### src/rtl/alu_seq.sv
// alu_seq: handshaked, multi-cycle 3-bit ALU.
// One request is accepted on the in_valid/in_ready port. Its result is returned
// on the out_valid/out_ready port. add/sub/and/or/xor and divide-by-zero finish
// in one cycle. mul (shift-add) and div/mod (restoring, MSB first) iterate for
// DATA_WIDTH cycles.
module alu_seq #(
  parameter int DATA_WIDTH = 3
) (
  input  logic                        clk,
  input  logic                        rst_n,
  input  logic                        in_valid,
  output logic                        in_ready,
  input  logic [2:0]                  sel,
  input  logic [DATA_WIDTH-1:0]       in0,
  input  logic [DATA_WIDTH-1:0]       in1,
  output logic                        out_valid,
  input  logic                        out_ready,
  output logic signed [2*DATA_WIDTH:0] out
);

  localparam int RW = 2*DATA_WIDTH + 1;
  localparam int CW = $clog2(DATA_WIDTH + 1);
  localparam logic [CW-1:0] LAST = CW'(DATA_WIDTH - 1);

  typedef enum logic [1:0] {IDLE, MUL, DIV, DONE} state_t;

  state_t                state;
  logic [2:0]            op_sel;
  logic [CW-1:0]         count;
  logic [RW-1:0]         mcand;   // A shifted left once per MUL step
  logic [DATA_WIDTH-1:0] mplier;  // B shifted right once per MUL step
  logic [RW-1:0]         acc;
  logic [DATA_WIDTH-1:0] dvd;     // dividend, MSB consumed first
  logic [DATA_WIDTH-1:0] dvs;
  logic [DATA_WIDTH-1:0] rem;
  logic [DATA_WIDTH-1:0] quo;

  logic [RW-1:0]         ext_a, ext_b, fast_res;
  logic [RW-1:0]         acc_nxt;
  logic [DATA_WIDTH:0]   trial, diff;
  logic                  ge;
  logic [DATA_WIDTH-1:0] rem_nxt, quo_nxt;

  // Handshake flags are pure state decodes: no input-to-output path.
  assign in_ready  = (state == IDLE);
  assign out_valid = (state == DONE);

  assign ext_a = {{(RW-DATA_WIDTH){1'b0}}, in0};
  assign ext_b = {{(RW-DATA_WIDTH){1'b0}}, in1};

  // Single-cycle results. These are formed from the request at the accept
  // edge, which is the same value the captured operands would give.
  always_comb begin
    // NOTE: every always_comb output gets a default first so no latch is inferred.
    fast_res = '0;
    case (sel)
      3'd0:    fast_res = ext_a + ext_b;
      3'd1:    fast_res = ext_a - ext_b;
      3'd4:    fast_res = ext_a & ext_b;
      3'd5:    fast_res = ext_a | ext_b;
      3'd6:    fast_res = ext_a ^ ext_b;
      default: fast_res = '0;
    endcase
  end

  // One shift-add step and one restoring-division step.
  always_comb begin
    acc_nxt = acc + (mplier[0] ? mcand : '0);
    trial   = {rem, dvd[DATA_WIDTH-1]};
    diff    = trial - {1'b0, dvs};
    ge      = (trial >= {1'b0, dvs});
    rem_nxt = ge ? diff[DATA_WIDTH-1:0] : trial[DATA_WIDTH-1:0];
    quo_nxt = quo << 1;
    quo_nxt[0] = ge;
  end

  // Control FSM and datapath registers. The last iteration writes out directly,
  // so DONE is reached DATA_WIDTH edges after accept.
  always_ff @(posedge clk or negedge rst_n) begin
    if (!rst_n) begin
      state  <= IDLE;
      op_sel <= '0;
      count  <= '0;
      mcand  <= '0;
      mplier <= '0;
      acc    <= '0;
      dvd    <= '0;
      dvs    <= '0;
      rem    <= '0;
      quo    <= '0;
      out    <= '0;
    end else begin
      // NOTE: state is updated with non-blocking assignments so every register
      // samples the pre-edge values, independent of statement order.
      case (state)
        IDLE: begin
          if (in_valid) begin
            op_sel <= sel;
            count  <= '0;
            case (sel)
              3'd2: begin
                mcand  <= ext_a;
                mplier <= in1;
                acc    <= '0;
                state  <= MUL;
              end
              3'd3, 3'd7: begin
                if (in1 == '0) begin
                  out   <= '0;
                  state <= DONE;
                end else begin
                  dvd   <= in0;
                  dvs   <= in1;
                  rem   <= '0;
                  quo   <= '0;
                  state <= DIV;
                end
              end
              default: begin
                out   <= fast_res;
                state <= DONE;
              end
            endcase
          end
        end
        MUL: begin
          if (count == LAST) begin
            out   <= acc_nxt;
            state <= DONE;
          end else begin
            acc    <= acc_nxt;
            mcand  <= mcand << 1;
            mplier <= mplier >> 1;
            count  <= count + CW'(1);
          end
        end
        DIV: begin
          if (count == LAST) begin
            out   <= (op_sel == 3'd3) ? {{(RW-DATA_WIDTH){1'b0}}, quo_nxt}
                                      : {{(RW-DATA_WIDTH){1'b0}}, rem_nxt};
            state <= DONE;
          end else begin
            rem   <= rem_nxt;
            quo   <= quo_nxt;
            dvd   <= dvd << 1;
            count <= count + CW'(1);
          end
        end
        DONE: begin
          if (out_ready) state <= IDLE;
        end
        default: state <= IDLE;
      endcase
    end
  end

endmodule

### config.mk
export PLATFORM = asap7
export DESIGN_NAME = alu_seq
export DESIGN_NICKNAME = d
export VERILOG_FILES = /design/src/rtl/alu_seq.sv
export SDC_FILE = /design/constraint.sdc
export NUM_CORES = 1
export LEC_CHECK = 0
export BUFFER_PORTS_ARGS = -buffer_cell BUFx2_ASAP7_75t_R
export CAP_MARGIN = 25
export CORE_AREA = 1 1 15.8 8.7
export CORNER = TC
export DETAILED_ROUTE_END_ITERATION = 16
export DIE_AREA = 0 0 16.8 9.7
export PLACE_DENSITY_LB_ADDON = 0.08
export SYNTH_ARGS = -nofsm -noshare
export SYNTH_HDL_FRONTEND = slang
export SYNTH_SLANG_ARGS = --single-unit
### constraint.sdc
# times in ps, capacitances in fF
create_clock -name clk -period 390 [get_ports clk]
set_input_delay 19.5 -clock clk [delete_from_list [all_inputs] [get_ports clk]]
set_output_delay 19.5 -clock clk [all_outputs]
set_load 2 [all_outputs]
**Word-level counts from Yosys, hierarchy flattened**

Index checks and enable logic that the tools add are counted.

- Bits in registers: 42
- Bits in latches: 0
- RAM bits: 0
- Bits in read-only memories: 0
- Word-level logic and storage cells: 105
- Memories kept: 0

- Add/subtract/negate cells: 5
- $mul: 0
- Div/mod/pow operators: 0
- Order comparisons: 1
- Equality and inequality tests: 25
- Shifts and indexed selects: 0
- Multiplexer cells: 43
- Bitwise operators: 4
- Reductions and logical operators: 16

Operator list:

| kind | count |
|---|---|
| $mux 7 | 11 |
| $pmux 7 s2 | 3 |
| $mux 3 | 13 |
| $pmux 7 s5 | 1 |
| $pmux 7 s3 | 1 |
| $pmux 3 s2 | 3 |
| $ne 2x2->1 const B | 8 |
| $eq 3x3->1 const B | 4 |
| $mux 2 | 6 |
| $pmux 2 s2 | 3 |
| $eq 3x2->1 const B | 3 |
| $ne 2x1->1 const B | 4 |
| $reduce_and 4->1 | 2 |
| $add 7x7->7 | 1 |
| $eq 2x2->1 const B | 3 |
| $logic_not 3->1 | 2 |
| $pmux 2 s3 | 1 |
| $reduce_and 3->1 | 2 |
| $reduce_and 6->1 | 1 |
| $reduce_bool 2->1 | 3 |
| $reduce_and 5->1 | 1 |
| $add 3x3->4 | 1 |
| $ge 4x3->1 | 1 |
| $reduce_or 2->1 | 2 |
| 14 further kinds | 14 |

**Longest topological paths before layout**

Gate-level depths: netlist of run 1.

- Depth after elaboration: 5
- Mapped depth: 11
- Gate-level depth less buffers: 11

**Worst setup path before layout of run 1**

Ideal clock, no wire load.

- Path type: flip-flop to flip-flop
- Start: register mplier[0]
- End: register out[6]
- Setup time: 28.5 ps
- Arrival time: 314.1 ps
- Required time: 361.5 ps
- Slack: 47.4 ps
- Stages on the path, launching flop included: 12
- Buffers on the path: 2
- Cell sequence: DFFASRHQNx1 -> BUFx6f -> BUFx4f -> OR3x1 -> INVx1 -> FAx1 -> OA22x2 -> OAI22x1 -> AO32x1 -> XNOR2x2 -> NAND2x1 -> AOI22x1

- Cells in the longest elaborated chain, start to end: 4

Ends and longest elaborated chain:

| what | line | source |
|---|---|---|
| from (decl) | 31 | `logic [DATA_WIDTH-1:0] mplier;` |
| from (signal assigned) | 103 | `mplier <= in1;` |
| from (signal assigned) | 133 | `mplier <= mplier >> 1;` |
| $mux 7 | 68 | `acc_nxt = acc + (mplier[0] ? mcand : '0);` |
| $add 7x7->7 | 68 |  |
| $mux 7 | 127 | `if (count == LAST) begin` |
| $pmux 7 s3 | 95 | `case (state)` |
| to (signal assigned) | 120 | `out <= fast_res;` |
| to (signal assigned) | 128 | `out <= acc_nxt;` |
| to (signal assigned) | 139 | `out <= (op_sel == 3'd3) ? {{(RW-DATA_WIDTH){1'b0}}, quo_nxt}` |
| to (decl) | 18 | `output logic signed [2*DATA_WIDTH:0] out` |

No other way between the ends. The select of a mux whose other input is x is not followed.
A chain may end at the register's enable or synchronous reset.

**Final worst setup path of run 1**

- Start: register mplier[0]
- End: register acc[4]

- Cells in the longest elaborated chain, start to end: 4

Ends and longest elaborated chain:

| what | line | source |
|---|---|---|
| $mux 7 | 68 |  |
| $add 7x7->7 | 68 |  |
| $mux 7 | 127 |  |
| $pmux 7 s2 | 95 |  |
| to (signal assigned) | 131 | `acc <= acc_nxt;` |
| to (decl) | 32 | `logic [RW-1:0] acc;` |

No other way between the ends. The select of a mux whose other input is x is not followed.

==> summary.md, run 1 <==
| Metric | Value |
|---|---|
| Placer Congestion | `0.576` |
| Final setup fails | `0` |
| Adder-Cell Fraction of Synth Area | `0.0374` |
| Vias in the first global route | `2,673` |
| Post-synthesis xor/xnor area fraction | `0.0415` |
| MaxCap Viol Count | `0` |
| Via count | `3,111` |
| Post-cts sizing count | `0` |
| Compound-cell area share of the yosys netlist | `0.238` |
| Largest net degree at the start of global routing | `43` |
| Final Hold Vio Count | `0` |
| Die footprint | `163 um2` |
| Worst skew pair latency | `57 ps` |
| Final worst slack | `50.4 ps` |
| Synth Flop Type | `DFFASRHQNx1` |
| Hold Path Class | `in2reg` |
| DPL Wire Length | `739 um` |
| CP max FO | `14` |
| Total Neg Setup Slack | `0 ps` |
| Tmin final | `340 ps` |
| Layout cell share with drive strength beyond 1 | `0.272` |
| Gate Count Post-Synth | `321` |
| Yosys warning count | `1` |
| Final net count | `407` |
| Status | `finished clean` |
| TritonCTS clock tree | `built` |
| CTS root buffer | `BUFx4` |
| RSZ-0062 raised after global routing | `no` |
| Top cell type's share of synthesized area | `0.368` |
| Worst vdd ir | `4.70 mV` |
| Synth Register Bits | `42` |
| Area of the multi-input gates | `23.5 um2` |
| Max Clock Skew | `2.85 ps` |
| Initial DRT Pass Iterations | `3` |
| Total GRT Usage | `0.0720` |
| Max clock buf depth | `2` |
| Initial Util | `0.388` |
| Total clock buffers created by CTS | `5` |
| Post-synthesis simple-gate area fraction | `0.227` |
| IO Pins | `22` |
| Vias per Instance | `6.99` |
| WL per Instance | `2.11 um` |
| Leak Pwr | `0.0326 uW` |
| Fillers | `585` |
| DP Worst Slack | `53.5 ps` |
| Clk sinks | `42` |
| Worst Path Required | `431 ps` |
| Pwr/cell area | `18,300 mW/mm2` |
| Iter 0 DRT Violations | `99` |
| Row count | `28` |
| Die X | `16.8 um` |
| # DRC | `0` |
| Fmax | `2.94 GHz` |
| Critical Path AT | `381 ps` |
| Netlist area before placement | `43.2 um2` |
| Critical Path Source Type | `flip-flop` |
| Clk pin slew, worst setup/hold paths | `25 ps` |
| Post-synth top area cell | `DFFASRHQNx1` |
| Actual transition at the worst max-transition pin | `205 ps` |
| Register area | `15.9 um2` |
| Worst Setup End Kind | `flip-flop` |
| Avg Inst Size Synth | `0.135 um2` |
| Critical path class | `reg2reg` |
| Reg2Reg Setup Slack | `50 ps` |
| Setup Buffers After CTS | `0` |
| Ys async rst share | `1.00` |
| Grt total ovfl | `0` |
| Most frequent cells in the layout | `DFFASRHQNx1, TIEHIx1, INVx1, BUFx2, AO21x1` |
| Final ANT Viol Nets | `0` |
| Cts hold-fix bufs | `8` |
| Synth area leaders | `DFFASRHQNx1, AO21x1, NAND2x1` |
| Tcrit/Tclk final | `0.871` |
| Final Power | `893 uW` |
| Sequential fraction of the synthesis area | `0.368` |
| Worst slew margin | `0.359` |
| Port Buffer Count | `21` |
| First-pass GRT wire length | `1470 um` |
| Ant diodes | `0` |
| Synthesis-to-finish area growth | `12.8%` |
| Fin Hold WS | `6.50 ps` |
| Final WL | `939 um` |
| DIE HEIGHT | `9.70 um` |
| Synth cell types | `37` |
| Main combinational cell family by area after synthesis | `compound AO/OA/AOI/OAI gates` |
| Final slew viol count | `0` |
| Core area | `111 um2` |
| CTS H-Tree Depth | `2` |
-- synthesized netlist by cell type (5+ instances only) --
cell and number:
OR3x1 21, FAx1 6, AND3x1 15, OAI21x1 10, NAND2x1 23, AOI22x1 5
OR2x2 6, DFFASRHQNx1 42, NOR2x1 13, AO21x1 25, OA21x2 14, XNOR2x2 8
BUFx3 5, AOI21x1 14, AND2x2 10, INVx1 38, BUFx2 9, OAI22x1 8
AND4x1 5, OA211x2 9
-- metrics by stage --
stage                     utilization  cells  area, um2
after detailed placement        0.423    428       47.1
final                           0.437    445       48.7
after global routing            0.437    445       48.7
after global placement          0.421    427       47.0
after floorplan                     -    362       45.0
after CTS                       0.437    444       48.7
-- registers in the layout, indices dropped and copies added, names as in the netlist --
| signal | flops |
|---|---|
| state | 2 |
| dvd | 3 |
| mplier | 3 |
| count | 2 |
| quo | 2 |
| op_sel | 3 |
| acc | 7 |
| dvs | 3 |
| mcand | 7 |
| rem | 3 |
| out | 7 |
-- final timing paths --
kind	start	depth (start not counted)	endpoint
hold / removal	in1[2]	3	mplier[2]
setup reg to reg	mplier[0]	8	acc[4]
min in group asynchronous	rst_n	2	acc[6]
max in group asynchronous	rst_n	2	acc[5]
hold reg to reg	mcand[6]	1	mcand[6]
setup / recovery	mplier[0]	8	acc[4]
-- logic make-up after synthesis --
kind of cell    after synthesis
xor+xnor                     11
fa+ha+maj                     9
buf+inv                      61
compound gates               92
flops                        42
simple gates                105
other cells                   1
-- critical path: stages (launching register included) --
cell and delay (ps):
DFFASRHQNx1 90, BUFx3 46, OR3x1 36, AND2x2 23, FAx1 23, XNOR2x2 42, OR2x2 26, NAND2x1 12
OA21x2 24
-- layout make-up --
class                   count  share of cell area
clock buffers               8              0.0197
multi-input cells         217               0.482
tie cells                  42              0.0377
flip-flops and latches     42               0.327
well taps                  56              0.0335
repair buffers             39              0.0622
inverters                  41              0.0383
-- report_power, final --
group	total, uW	switching [uW]	internal (uW)
Sequential	287	77.1	210
Combinational	518	274	244
Clock	87.8	42.7	45.0
-- layer usage --
| layer | GRT usage | wire length (um) | share of wire |
|---|---|---|---|
| M7 | 0 | 0 | 0 |
| M6 | 0 | 0 | 0 |
| M5 | 0.00905 | 7 | 0.0075 |
| M4 | 0.0264 | 99 | 0.11 |
| M3 | 0.0960 | 324 | 0.35 |
| M2 | 0.228 | 507 | 0.54 |
Power figures use the tool's default switching activity.
==> run 2: changes to the inputs <==
--- a/config.mk
+++ b/config.mk
@@ -6,12 +6,13 @@
 export NUM_CORES = 1
 export LEC_CHECK = 0
 export BUFFER_PORTS_ARGS = -buffer_cell BUFx2_ASAP7_75t_R
-export CAP_MARGIN = 25
+export CELL_PAD_IN_SITES_DETAIL_PLACEMENT = 1
+export CELL_PAD_IN_SITES_GLOBAL_PLACEMENT = 1
 export CORE_AREA = 1 1 15.8 8.7
 export CORNER = TC
 export DETAILED_ROUTE_END_ITERATION = 16
 export DIE_AREA = 0 0 16.8 9.7
-export PLACE_DENSITY_LB_ADDON = 0.08
+export PLACE_DENSITY = 0.68
 export SYNTH_ARGS = -nofsm -noshare
 export SYNTH_HDL_FRONTEND = slang
 export SYNTH_SLANG_ARGS = --single-unit
==> run 2 against run 1 <==
Net effect: power increased by 0.72%; setup slack got worse by 20 ps; register-to-register slack got worse by 20 ps; clock-buffer cell count decreased by 1; sequential power about the same; sequential share of layout area increased by 0.20 points; maximum frequency decreased by 5.5%; final area decreased by 0.60%; hold slack got worse by 3.1 ps; routed wire length increased by 8.8%; die area unchanged; final cell count decreased by 0.67%; critical path type unchanged; critical endpoint unchanged; largest cell class unchanged; largest power group unchanged.
==> summary.md, run 2 (synthesized netlist as in run 1, its figures left out) <==
| Metric | Value |
|---|---|
| RSZ-0062 raised after global routing | `no` |
| MaxCap Viol Count | `0` |
| Finished Layout Cells | `442` |
| IO Pins | `22` |
| M3 wire length | `387 um` |
| Hold Path Class | `in2reg` |
| DIE HEIGHT | `9.70 um` |
| Post-cts sizing count | `0` |
| Die X | `16.8 um` |
| Worst slew margin | `0.353` |
| Fin Hold WS | `3.43 ps` |
| Most frequent cells in the layout | `DFFASRHQNx1, TIEHIx1, INVx1, BUFx2, AO21x1` |
| WL per Instance | `2.31 um` |
| Die footprint | `163 um2` |
| Register area | `15.9 um2` |
| First-pass GRT wire length | `1620 um` |
| CTS H-Tree Depth | `2` |
| Worst skew pair latency | `58 ps` |
| Area of the multi-input gates | `23.5 um2` |
| Ant diodes | `0` |
| Max clock buf depth | `2` |
| Worst Setup End Kind | `flip-flop` |
| Cts hold-fix bufs | `8` |
| Final net count | `404` |
| Vias per Instance | `7.38` |
| Total clock buffers created by CTS | `5` |
| WL M4 | `126 um` |
| Status | `finished clean` |
| Tmin final | `359 ps` |
| Crit-path slowest cell | `DFFASRHQNx1` |
| Final WL | `1020 um` |
| Tcrit/Tclk final | `0.922` |
| Fillers | `696` |
| Critical Path Source Type | `flip-flop` |
| Cell Chain, Critical Path | `BUFx3 > OR3x1 > AND2x2 > FAx1 > XNOR2x2 > OR2x2 > NAND2x1 > OA21x2` |
| Vias in the first global route | `2,913` |
| Initial DRT Pass Iterations | `4` |
| Total GRT Usage | `0.0783` |
| # DRC | `0` |
| Clk sinks | `42` |
| TritonCTS clock tree | `built` |
| Synthesis-to-finish area growth | `12.1%` |
| Layout cell share with drive strength beyond 1 | `0.267` |
| Max Clock Skew | `3.40 ps` |
| Largest net degree at the start of global routing | `43` |
| Leak Pwr | `0.0321 uW` |
| Final Hold Vio Count | `0` |
| Initial Util | `0.388` |
| Biggest regs | `acc: 7 flops, mcand: 7 flops, out: 7 flops` |
| Critical Path AT | `401 ps` |
| Via count | `3,260` |
| Worst Path Required | `431 ps` |
| Final ANT Viol Nets | `0` |
| Pwr/cell area | `18,600 mW/mm2` |
| Port Buffer Count | `21` |
| Iter 0 DRT Violations | `90` |
| DPL Wire Length | `797 um` |
| Grt total ovfl | `0` |
| Final slew viol count | `0` |
| CP max FO | `12` |
| Critical path class | `reg2reg` |
| Clk pin slew, worst setup/hold paths | `26 ps` |
| Worst vdd ir | `4.82 mV` |
| Final setup fails | `0` |
| Placer Congestion | `0.564` |
| Critical Path Max Stage Delay | `100 ps` |
| Total Neg Setup Slack | `0 ps` |
| Setup Buffers After CTS | `0` |
| CTS root buffer | `BUFx4` |
| Fmax | `2.78 GHz` |
| Row count | `28` |
| Placed cells | `426` |
| WL M2 | `502 um` |
| Final Power | `899 uW` |
| Core area | `111 um2` |
| Actual transition at the worst max-transition pin | `207 ps` |
[run 2: final cells by class]
type / count / area share
flip-flops and latches: 42 / 0.329
clock inverters: 1 / 0.00181
clock buffers: 7 / 0.0184
inverters: 41 / 0.0385
tie cells: 42 / 0.0379
well taps: 56 / 0.0337
repair buffers: 36 / 0.0563
multi-input cells: 217 / 0.485
[run 2: power breakdown]
part | switching, uW | internal [uW] | total (uW) | leakage (uW)
clock network | 44.9 | 43.8 | 88.7 | 0.00124
registers | 80.3 | 210 | 290 | 0.00718
logic | 282 | 239 | 521 | 0.0237
total | 407 | 493 | 899 | 0.0321
[run 2: layer usage]
metal / vias up / share of wire / track usage
M1: 1162 / - / -
M2: 1879 / 0.49 / 0.239
M3: 208 / 0.38 / 0.114
M4: 11 / 0.12 / 0.0264
M5: 0 / 0.0059 / 0.00830
M6: 0 / 0 / 0
M7: - / 0 / 0
[run 2: path summary, 6_finish.rpt]
| check | endpoint | start | slack (ps) | cells past startpoint |
|---|---|---|---|---|
| worst max-delay path | acc[4] | mplier[0] | 31 | 8 |
| worst min-delay path | state[0] | out_ready | 3 | 4 |
| worst max register to register | acc[4] | mplier[0] | 31 | 8 |
| worst min register to register | mcand[6] | mcand[6] | 55 | 1 |
| max in group asynchronous | mcand[1] | rst_n | 333 | 2 |
| min in group asynchronous | acc[5] | rst_n | 5 | 2 |
[run 2: through the flow]
step | util | instance area (um2) | setup WS, ps
5_1_grt | 0.435 | 48.4 | 21.2
3_3_place_gp | 0.421 | 46.9 | 43.1
3_5_place_dp | 0.421 | 46.9 | 35.0
4_1_cts | 0.435 | 48.4 | 33.5
2_1_floorplan | - | 45.0 | 47.4
6_report | 0.435 | 48.4 | 30.5
[run 2: worst max-delay path, delay by kind of cell, from the launching register on]
family,cells,cell delay (ps)
and+or+nand+nor,4,99
xor gates and xnor gates,1,42
buffers and inverters,1,48
DFF,1,100
AOI/OAI and AO/OA,1,26
adders and majority gates,1,25
==> run 3: changes to the inputs <==
--- a/config.mk
+++ b/config.mk
@@ -10,6 +10,7 @@
 export CELL_PAD_IN_SITES_GLOBAL_PLACEMENT = 1
 export CORE_AREA = 1 1 15.8 8.7
 export CORNER = TC
+export CTS_BUF_LIST = BUFx8_ASAP7_75t_R
 export DETAILED_ROUTE_END_ITERATION = 16
 export DIE_AREA = 0 0 16.8 9.7
 export PLACE_DENSITY = 0.68
==> run 3 against run 2 <==
Net effect: the flow now finishes with violations (negative hold slack); maximum frequency up 0.53%; hold slack worse by 4.9 ps; sequential cell count unchanged; first-iteration DRC count down 20%; power up 1.2%; utilization down 0.26 points; combinational power about the same; critical endpoint unchanged; largest cell class unchanged; highest routed layer unchanged.
==> summary.md, run 3 (synthesized netlist as in run 1, its figures left out) <==
| Metric | Value |
|---|---|
| Status | `finished, violations left` |
| Failing checks | `negative hold slack` |
| Biggest regs | `acc: 7 flops, mcand: 7 flops, out: 7 flops` |
| # DRC | `0` |
| Ant diodes | `0` |
| DPL Wire Length | `797 um` |
| Worst reg2reg path depth | `8` |
| Final WL | `1020 um` |
| Core area | `111 um2` |
| WL per Instance | `2.34 um` |
| Synthesis-to-finish area growth | `11.4%` |
| Total Neg Setup Slack | `0 ps` |
| CP max FO | `12` |
| Worst Path Required | `421 ps` |
| Via count | `3,165` |
| Port Buffer Count | `21` |
| Tcrit/Tclk final | `0.917` |
| Max clock buf depth | `2` |
| DIE HEIGHT | `9.70 um` |
| Reg2Reg Setup Slack | `32 ps` |
| Pwr/cell area | `18,900 mW/mm2` |
| Actual transition at the worst max-transition pin | `214 ps` |
| Die footprint | `163 um2` |
| Final Hold Vio Count | `2` |
| Total GRT Usage | `0.0779` |
| Clk sinks | `42` |
| RR Startpoint | `mplier[0]` |
| Initial DRT Pass Iterations | `3` |
| Largest net degree at the start of global routing | `43` |
| IO Pins | `22` |
| Vias in the first global route | `2,871` |
| Critical Path AT | `388 ps` |
| Placer Congestion | `0.564` |
| Final setup fails | `0` |
| Clk pin slew, worst setup/hold paths | `18 ps` |
| MaxCap Viol Count | `0` |
| TritonCTS clock tree | `built` |
| Final ANT Viol Nets | `0` |
| RSZ-0062 raised after global routing | `no` |
| Hold Path Class | `in2async` |
| Setup Buffers After CTS | `0` |
| Max Clock Skew | `3.24 ps` |
| Final slew viol count | `0` |
| Final Util | `0.432` |
| CTS root buffer | `BUFx8` |
| R2r endpoint | `acc[4]` |
| Fin Hold WS | `-1.50 ps` |
| Tmin final | `358 ps` |
| Layout cell share with drive strength beyond 1 | `0.253` |
| Critical Path Source Type | `flip-flop` |
| Iter 0 DRT Violations | `72` |
| Vias per Instance | `7.28` |
| CTS H-Tree Depth | `2` |
| Worst skew pair latency | `50 ps` |
| Worst Setup End Kind | `flip-flop` |
| Die X | `16.8 um` |
| Total clock buffers created by CTS | `5` |
| First-pass GRT wire length | `1610 um` |
| Most frequent cells in the layout | `DFFASRHQNx1, TIEHIx1, INVx1, AO21x1, NAND2x1` |
| Leak Pwr | `0.0320 uW` |
| Worst slew margin | `0.332` |
| Row count | `28` |
| Critical path class | `reg2reg` |
| Final net count | `397` |
| Grt total ovfl | `0` |
| Initial Util | `0.388` |
| Worst vdd ir | `4.70 mV` |
| Fmax | `2.80 GHz` |
run 3: changes by cell type in the layout (fill, tap and decap cells not counted):
cell,change
BUFx8,+5
INVx2,+1
BUFx2,-7
BUFx10,-1
BUFx4,-5
run 3: timing repair:
| item | 4_1_cts | 5_1_grt |
|---|---|---|
| endpoints found under the hold margin | 1 | 0 |
| resized for setup | 0 | 0 |
| hold buffers | 1 | 0 |
| setup endpoints to repair | 0 | 0 |
run 3: through the flow:
step / total power [uW] / cell area [um2] / cells / setup slack, ps
after floorplan: 739 / 45.0 / 362 / 47.4
after global placement: 805 / 46.9 / 426 / 43.1
after detailed placement: 810 / 46.9 / 426 / 35.0
after CTS: 911 / 48.1 / 435 / 35.2
after global routing: 946 / 48.1 / 435 / 22.0
final: 910 / 48.1 / 435 / 32.4
run 3: critical path: stages, from the launching register on:
cell and delay [ps]:
DFFASRHQNx1 96, BUFx3 48, OR3x1 37, AND2x2 24, FAx1 24, XNOR2x2 42, OR2x2 26, NAND2x1 12
OA21x2 26
run 3: how the worst max path moves through the flow:
stage | start | slack (ps) | cells past startpoint | endpoint
after floorplan | mplier[0] | 47 | 11 | out[6]
after global placement | mplier[0] | 43 | 8 | acc[4]
after detailed placement | mplier[0] | 35 | 8 | acc[4]
after CTS | mplier[0] | 35 | 8 | acc[4]
after global routing | mplier[0] | 22 | 8 | acc[4]
final | mplier[0] | 32 | 8 | acc[4]
run 3: report_power, final:
| group | internal [uW] | total (uW) | switching [uW] |
|---|---|---|---|
| combinational | 238 | 519 | 281 |
| clock | 54.2 | 100 | 46.1 |
| sequential | 210 | 291 | 80.2 |
run 3: cell type report:
cell class | instances | area (um2)
inverter | 41 | 1.87
sequential | 42 | 15.9
clock buffer | 6 | 1.05
multi-input combinational | 217 | 23.5
timing repair buffer | 29 | 2.22
clock inverter | 2 | 0.146
tap | 56 | 1.63
fill | 690 | 63.3
tie | 42 | 1.84
run 3: layer usage:
metal	global-route usage	vias to the layer above	wire length, um
M1	-	1149	-
M2	0.240	1823	506
M3	0.113	184	383
M4	0.0254	9	120
M5	0.00754	0	5
M6	0	0	0
M7	0	-	0
